## src/rtl/dmem_pkg.sv

```systemverilog
// -----------------------------------------------------------------------------
// dmem_pkg
//   Shared types and defaults for the data_memory_sync slice.
//   - dmem_state_e : init sequencer state (INIT fills storage, READY serves CPU)
//   - DMEM_*       : default parameter values for the memory
//   - even_parity  : even-parity bit over a data word (used when the build
//                    defines DMEM_PARITY_EN)
// -----------------------------------------------------------------------------
package dmem_pkg;

    typedef enum logic {
        INIT  = 1'b0,
        READY = 1'b1
    } dmem_state_e;

    localparam int         DMEM_DATA_W     = 8;
    localparam int         DMEM_ADDR_W     = 8;
    localparam int         DMEM_DEPTH      = 256;
    localparam logic [7:0] DMEM_INIT_VALUE = 8'h09;

    // Widest word the parity helper accepts; callers zero-extend their data,
    // which leaves the XOR reduction unchanged.
    localparam int DMEM_PARITY_MAX_W = 64;

    // Even parity: the returned bit makes the total count of ones even.
    function automatic logic even_parity(input logic [DMEM_PARITY_MAX_W-1:0] data);
        return ^data;
    endfunction

endpackage

```

## src/rtl/dmem_init_ctrl.sv

```systemverilog
// -----------------------------------------------------------------------------
// dmem_init_ctrl
//   Init sequencer for data_memory_sync. After reset it walks init_ptr from 0
//   to DEPTH-1, asserting init_we each cycle, then parks in READY until the
//   next reset.
//
// Ports:
//   clk        in   system clock
//   rst_n      in   synchronous active-low reset
//   init_we    out  write strobe for the fill value
//   init_addr  out  address being filled this cycle
//   init_busy  out  sequencer is filling the array
//   ready      out  array is initialised and may accept requests
// -----------------------------------------------------------------------------
module dmem_init_ctrl
    import dmem_pkg::*;
#(
    parameter int ADDR_W = DMEM_ADDR_W,
    parameter int DEPTH  = DMEM_DEPTH
) (
    input  logic              clk,
    input  logic              rst_n,
    output logic              init_we,
    output logic [ADDR_W-1:0] init_addr,
    output logic              init_busy,
    output logic              ready
);

    // One extra bit so a full-size array (DEPTH = 2**ADDR_W) can step past the
    // last address without wrapping back to zero.
    localparam logic [ADDR_W:0] LAST_PTR = (ADDR_W+1)'(DEPTH - 1);

    dmem_state_e       state_q, state_d;
    logic [ADDR_W:0]   init_ptr_q, init_ptr_d;

    // State register.
    // NOTE: sequential state uses non-blocking (<=) so every flop samples the
    // pre-edge values; combinational blocks below use blocking (=).
    always_ff @(posedge clk) begin
        if (!rst_n) begin
            state_q    <= INIT;
            init_ptr_q <= '0;
        end else begin
            state_q    <= state_d;
            init_ptr_q <= init_ptr_d;
        end
    end

    // Next-state logic.
    // NOTE: every output of an always_comb gets a default first so no path
    // leaves it unassigned (which would infer a latch).
    always_comb begin
        state_d    = state_q;
        init_ptr_d = init_ptr_q;
        case (state_q)
            INIT: begin
                init_ptr_d = init_ptr_q + 1'b1;
                if (init_ptr_q == LAST_PTR) begin
                    state_d = READY;
                end
            end
            READY:   state_d = READY;
            default: state_d = INIT;
        endcase
    end

    // Output logic.
    always_comb begin
        init_we   = 1'b0;
        init_busy = 1'b0;
        ready     = 1'b0;
        case (state_q)
            INIT: begin
                init_we   = 1'b1;
                init_busy = 1'b1;
            end
            READY:   ready = 1'b1;
            default: init_busy = 1'b1;
        endcase
    end

    assign init_addr = init_ptr_q[ADDR_W-1:0];

endmodule

```

## src/rtl/data_memory_sync.sv

```systemverilog
// -----------------------------------------------------------------------------
// data_memory_sync
//   CPU data memory: synchronous write, registered read (1-cycle latency),
//   valid/ready request handshake, hardware fill with INIT_VALUE after reset.
//   Out-of-range reads return 0 with rsp_err=1; out-of-range writes are dropped.
//
//   Build option DMEM_PARITY_EN: each word carries an even-parity bit, and a
//   parity mismatch on read raises rsp_err alongside the stored data.
//
// Ports:
//   clk        in   system clock
//   rst_n      in   synchronous active-low reset
//   req_valid  in   request present
//   req_ready  out  request accepted this cycle when high
//   req_write  in   1 = write, 0 = read
//   req_addr   in   word address
//   req_wdata  in   write data
//   rsp_valid  out  one-cycle pulse, read response valid
//   rsp_rdata  out  read data (holds when rsp_valid=0)
//   rsp_err    out  out-of-range (or parity) error, qualified by rsp_valid
//   init_busy  out  init sequencer running
// -----------------------------------------------------------------------------
module data_memory_sync
    import dmem_pkg::*;
#(
    parameter int                DATA_W     = DMEM_DATA_W,
    parameter int                ADDR_W     = DMEM_ADDR_W,
    parameter int                DEPTH      = DMEM_DEPTH,
    parameter logic [DATA_W-1:0] INIT_VALUE = DATA_W'(DMEM_INIT_VALUE)
) (
    input  logic              clk,
    input  logic              rst_n,
    input  logic              req_valid,
    output logic              req_ready,
    input  logic              req_write,
    input  logic [ADDR_W-1:0] req_addr,
    input  logic [DATA_W-1:0] req_wdata,
    output logic              rsp_valid,
    output logic [DATA_W-1:0] rsp_rdata,
    output logic              rsp_err,
    output logic              init_busy
);

`ifdef DMEM_PARITY_EN
    localparam int STORE_W = DATA_W + 1;
`else
    localparam int STORE_W = DATA_W;
`endif

    localparam int              IDX_W   = (DEPTH > 1) ? $clog2(DEPTH) : 1;
    localparam logic [ADDR_W:0] DEPTH_L = (ADDR_W+1)'(DEPTH);

    logic               init_we;
    logic [ADDR_W-1:0]  init_addr;
    logic               acc;
    logic               in_range;
    logic               mem_we;
    logic [ADDR_W-1:0]  mem_addr;
    logic [DATA_W-1:0]  mem_data;
    logic [STORE_W-1:0] mem_word;
    logic [STORE_W-1:0] rd_word;
    logic               parity_err;

    logic [STORE_W-1:0] mem [DEPTH];

    dmem_init_ctrl #(
        .ADDR_W (ADDR_W),
        .DEPTH  (DEPTH)
    ) u_init_ctrl (
        .clk       (clk),
        .rst_n     (rst_n),
        .init_we   (init_we),
        .init_addr (init_addr),
        .init_busy (init_busy),
        .ready     (req_ready)
    );

    assign acc      = req_valid && req_ready;
    // Zero-extended so the compare is unsigned and DEPTH = 2**ADDR_W fits.
    assign in_range = ({1'b0, req_addr} < DEPTH_L);

    // Write-port mux: the sequencer owns the array during INIT (req_ready is
    // low then, so requests cannot collide). Nothing commits on a reset edge.
    always_comb begin
        mem_we   = 1'b0;
        mem_addr = req_addr;
        mem_data = req_wdata;
        if (init_we) begin
            mem_we   = 1'b1;
            mem_addr = init_addr;
            mem_data = INIT_VALUE;
        end else if (acc && req_write && in_range) begin
            mem_we = 1'b1;
        end
        if (!rst_n) begin
            mem_we = 1'b0;
        end
    end

`ifdef DMEM_PARITY_EN
    assign mem_word   = {even_parity(DMEM_PARITY_MAX_W'(mem_data)), mem_data};
    // Stored word including its parity bit must reduce to zero.
    assign parity_err = ^rd_word;
`else
    assign mem_word   = mem_data;
    assign parity_err = 1'b0;
`endif

    // NOTE: the storage array has no reset; the init sequencer fills it, which
    // keeps it mappable onto RAM macros.
    always_ff @(posedge clk) begin
        if (mem_we) begin
            mem[mem_addr[IDX_W-1:0]] <= mem_word;
        end
    end

    assign rd_word = in_range ? mem[req_addr[IDX_W-1:0]] : '0;

    // Registered read response. Data and error only update on an accepted
    // read, so rsp_rdata holds between responses.
    always_ff @(posedge clk) begin
        if (!rst_n) begin
            rsp_valid <= 1'b0;
            rsp_rdata <= '0;
            rsp_err   <= 1'b0;
        end else begin
            rsp_valid <= acc && !req_write;
            if (acc && !req_write) begin
                if (in_range) begin
                    rsp_rdata <= rd_word[DATA_W-1:0];
                    rsp_err   <= parity_err;
                end else begin
                    rsp_rdata <= '0;
                    rsp_err   <= 1'b1;
                end
            end
        end
    end

endmodule

```

## config.mk

```make
export PLATFORM = asap7
export DESIGN_NAME = data_memory_sync
export DESIGN_NICKNAME = d
export VERILOG_FILES = /design/src/rtl/dmem_pkg.sv /design/src/rtl/dmem_init_ctrl.sv /design/src/rtl/data_memory_sync.sv
export SDC_FILE = /design/constraint.sdc
export NUM_CORES = 2
export LEC_CHECK = 0
export BUFFER_PORTS_ARGS = -buffer_cell BUFx2_ASAP7_75t_R
export CORE_MARGIN = 1
export CORE_UTILIZATION = 30
export CORNER = BC
export DETAILED_ROUTE_END_ITERATION = 16
export GPL_ROUTABILITY_DRIVEN = 0
export GPL_TIMING_DRIVEN = 1
export MAX_ROUTING_LAYER = M5
export PLACE_DENSITY = 0.56
export SETUP_SLACK_MARGIN = 2.0
export SYNTH_ARGS = -nofsm -noshare
export SYNTH_HDL_FRONTEND = slang
export SYNTH_HIERARCHICAL = 1
export SYNTH_MINIMUM_KEEP_SIZE = 0
export SYNTH_SLANG_ARGS = --single-unit
```

## constraint.sdc

```tcl
# times in ps, capacitances in fF
create_clock -name clk -period 280 [get_ports clk]
set_clock_uncertainty 5 [all_clocks]
set_input_delay 42 -clock clk [delete_from_list [all_inputs] [get_ports clk]]
set_output_delay 42 -clock clk [all_outputs]
set_load 0.5 [all_outputs]
```

==> impl_metrics.tcl <==
set metrics [dict create \
    clock_latency_ps 105 \
    yosys.area.top_type "DFFHQNx1" \
    ys_async_sr_fraction 0 \
    fin_crit_sh 1.06 \
    wl_m4_um 4320 \
    wl_um 43400 \
    end_kind "flop" \
    drive_above_1_share 0.324 \
    yosysSeqAreaShare 0.423 \
    synth_comb_area_leader "compound AO/OA/AOI/OAI gates" \
    wl_m2_um 18000 \
    synth_ff_type "DFFHQNx1" \
    synth_area_um2 1420 \
    synthDistinctLibCells 39 \
    via_per_inst 8.39 \
    area_growth_syn_to_layout_pct 13.9 \
    synth_top_cell_area_share 0.423 \
    port_buffers 30 \
    diodes 0 \
    vdd_ir_drop_max_mv 8.14 \
    grt_pass1_vias 87100 \
    clock_sinks 2067 \
    root_buffer "BUFx16f" \
    hold_viol_final 0 \
    period_needed_ps 296 \
    pwr_density_cell_nw_per_um2 14800 \
    setup_viol 984 \
    synth_cells 11200 \
    rows 254 \
    die_area_um2 5020 \
    vias 106000 \
    critPathSlowestCell "DFFHQNx2" \
    synth_most_common_cell "DFFHQNx1" \
    synth_area_leaders "DFFHQNx1, AO21x1, NOR2x1" \
    fp.dieH_um 70.9 \
    cts_tree "built" \
    required_ps 368 \
    drt-pass1-iter-count 5 \
    status "complete, but fails checks" \
    fmax_ghz 3.38 \
    overflow 0 \
    path_class "flop to flop" \
    coreArea_um2 4720 \
    finalNetCount 11800 \
    yosysWarnings 33 \
    start_kind "flop" \
    slew_viol_final 0 \
    wl_m3_um 20200 \
    grt_setup_unrepaired "true" \
    fin_area_um2 1620 \
    synth-xor-area-share 0.000358 \
    post-place-ws_ps -79.2 \
    h-tree-depth 3 \
    violations "setup timing" \
    fp.dieW_um 70.9 \
    worstPathMaxFanout 8 \
    path_cells "BUFx6f -> BUFx6f -> AND2x4 -> AO21x2 -> BUFx6f -> NOR3x2 -> AND3x4 -> BUFx12f -> BUFx12f -> AND2x6 -> NOR2x2 -> AO21x1" \
    synth-compound-area-share 0.270 \
    yosys-top-cells-count "DFFHQNx1, AO21x1, NOR2x1, NAND2x1, BUFx2" \
    ys_ff_latch 2067 \
    yosys.area_share.adder 0 \
    grt_pass1_wl_um 59500 \
    tightestPinTransition_ps 154 \
    ant_nets 0 \
    avgSynthCellArea_um2 0.127 \
    cts_made_buffers 115 \
    drc 0 \
    slew-limit-headroom 0.518 \
    min_path_type "input pin to flop" \
    setup_ws_ps -15.9 \
    drv_cap 0 \
    first_iter_violations 2760 \
    timing.critical_path.mode_cell "BUFx6f" \
    cpPeakStageDelay_ps 45 \
    start_util 0.301 \
    ioPinCount 32 \
    placed_area_um2 1500 \
    cp.arrival_ps 384 \
    yosys.area_share.simple 0.230 \
    p_total_uw 24000 \
    highest_layer "M5" \
    clock_path_buffers 4 \
    grt_usage 0.127 \
    syn_nets 11200 \
    cts.clk_slew.worst_paths_ps 15 \
    leakage_uw 1.19 \
    grt_max_degree 47 \
    hpwl_um 29700 \
    post_drt_wl_per_cell_um 3.45 \
]
[sequential cells by signal, indices dropped and copies added, names as in the netlist]
name	flops
u_init_ctrl/init_ptr_q	9
mem	2048
u_init_ctrl/state_q	1
rsp_rdata	8
rsp_valid	1
[report_power, final]
part | leakage (µW) | switching (µW) | internal, µW
Sequential | 0.282 | 47.7 | 11200
Combinational | 0.839 | 984 | 872
Clock | 0.0649 | 4280 | 6630
[placed cells by master (no fill, tap or decap), types with 150 or more instances in the layout]
master,instances
AND2x2,270
NAND2x1,1113
OA211x2,663
INVx1,661
DFFHQNx1,2066
BUFx3,704
OA21x2,588
AND3x1,465
AO21x1,1998
AOI211x1,150
BUFx6f,506
NOR2x1,1233
OR2x2,232
[final cells by class]
class | instances | area, µm²
multi-input combinational | 7469 | 735
inverter | 673 | 29.8
clock buffer | 182 | 61.9
timing repair buffer | 1407 | 167
clock inverter | 27 | 3.06
tie | 1 | 0.0437
sequential | 2067 | 603
tap | 764 | 22.3
fill | 21300 | 3100
[through the flow]
step           std cells  TNS, ps  hold slack, ps  utilization
3_3_place_gp       12200  -102574            30.9        0.318
5_1_grt            12600   -11914            14.6        0.343
4_1_cts            12500    -1124            1.84        0.341
6_report           12600    -4388            26.5        0.343
3_5_place_dp       12200  -100125            31.2        0.318
2_1_floorplan      11200    -2.89            28.4            -
[metal layers]
metal | vias to the layer above | track usage
M1 | 38900 | -
M4 | 446 | 0.0225
M7 | - | -
M5 | 0 | 0.0131
M3 | 5797 | 0.193
M6 | 0 | -
M2 | 60500 | 0.247
[cells by family (layout without fill, tap and decap cells)]
group           count (synthesis)  in the layout
xor+xnor                        3              3
flops                        2067           2067
buf+inv                      1687           2289
simple gates                 3732           3744
compound gates               3722           3722
other cells                     1              1
[what timing repair did]
action | CTS | global route
setup buffers | 69 | 46
setup endpoints to repair | 2015 | 1731
cloned | 40 | 22
resized for setup | 462 | 142
endpoints found under the hold margin | 647 | 0
hold buffers | 49 | 0
pin swaps | 92 | 91
[worst max-delay path: cells and delay by family (launching register included)]
family / cells / cell delay [ps]
and+or+nand+nor: 5 / 91
buffers and inverters: 5 / 84
DFF: 1 / 45
AOI/OAI and AO/OA: 2 / 41
[final timing paths]
kind                                       start               endpoint  slack, ps  cells past startpoint
hold reg to reg             mem[57][2]$_DFFE_PP_   mem[57][2]$_DFFE_PP_         31                      1
hold / removal                      req_wdata[4]  mem[111][4]$_DFFE_PP_         26                      7
setup / recovery  u_init_ctrl/state_q$_SDFF_PN0_  mem[240][1]$_DFFE_PP_        -16                     12
setup reg to reg  u_init_ctrl/state_q$_SDFF_PN0_  mem[240][1]$_DFFE_PP_        -16                     12
(Power assumes the default switching activity.)
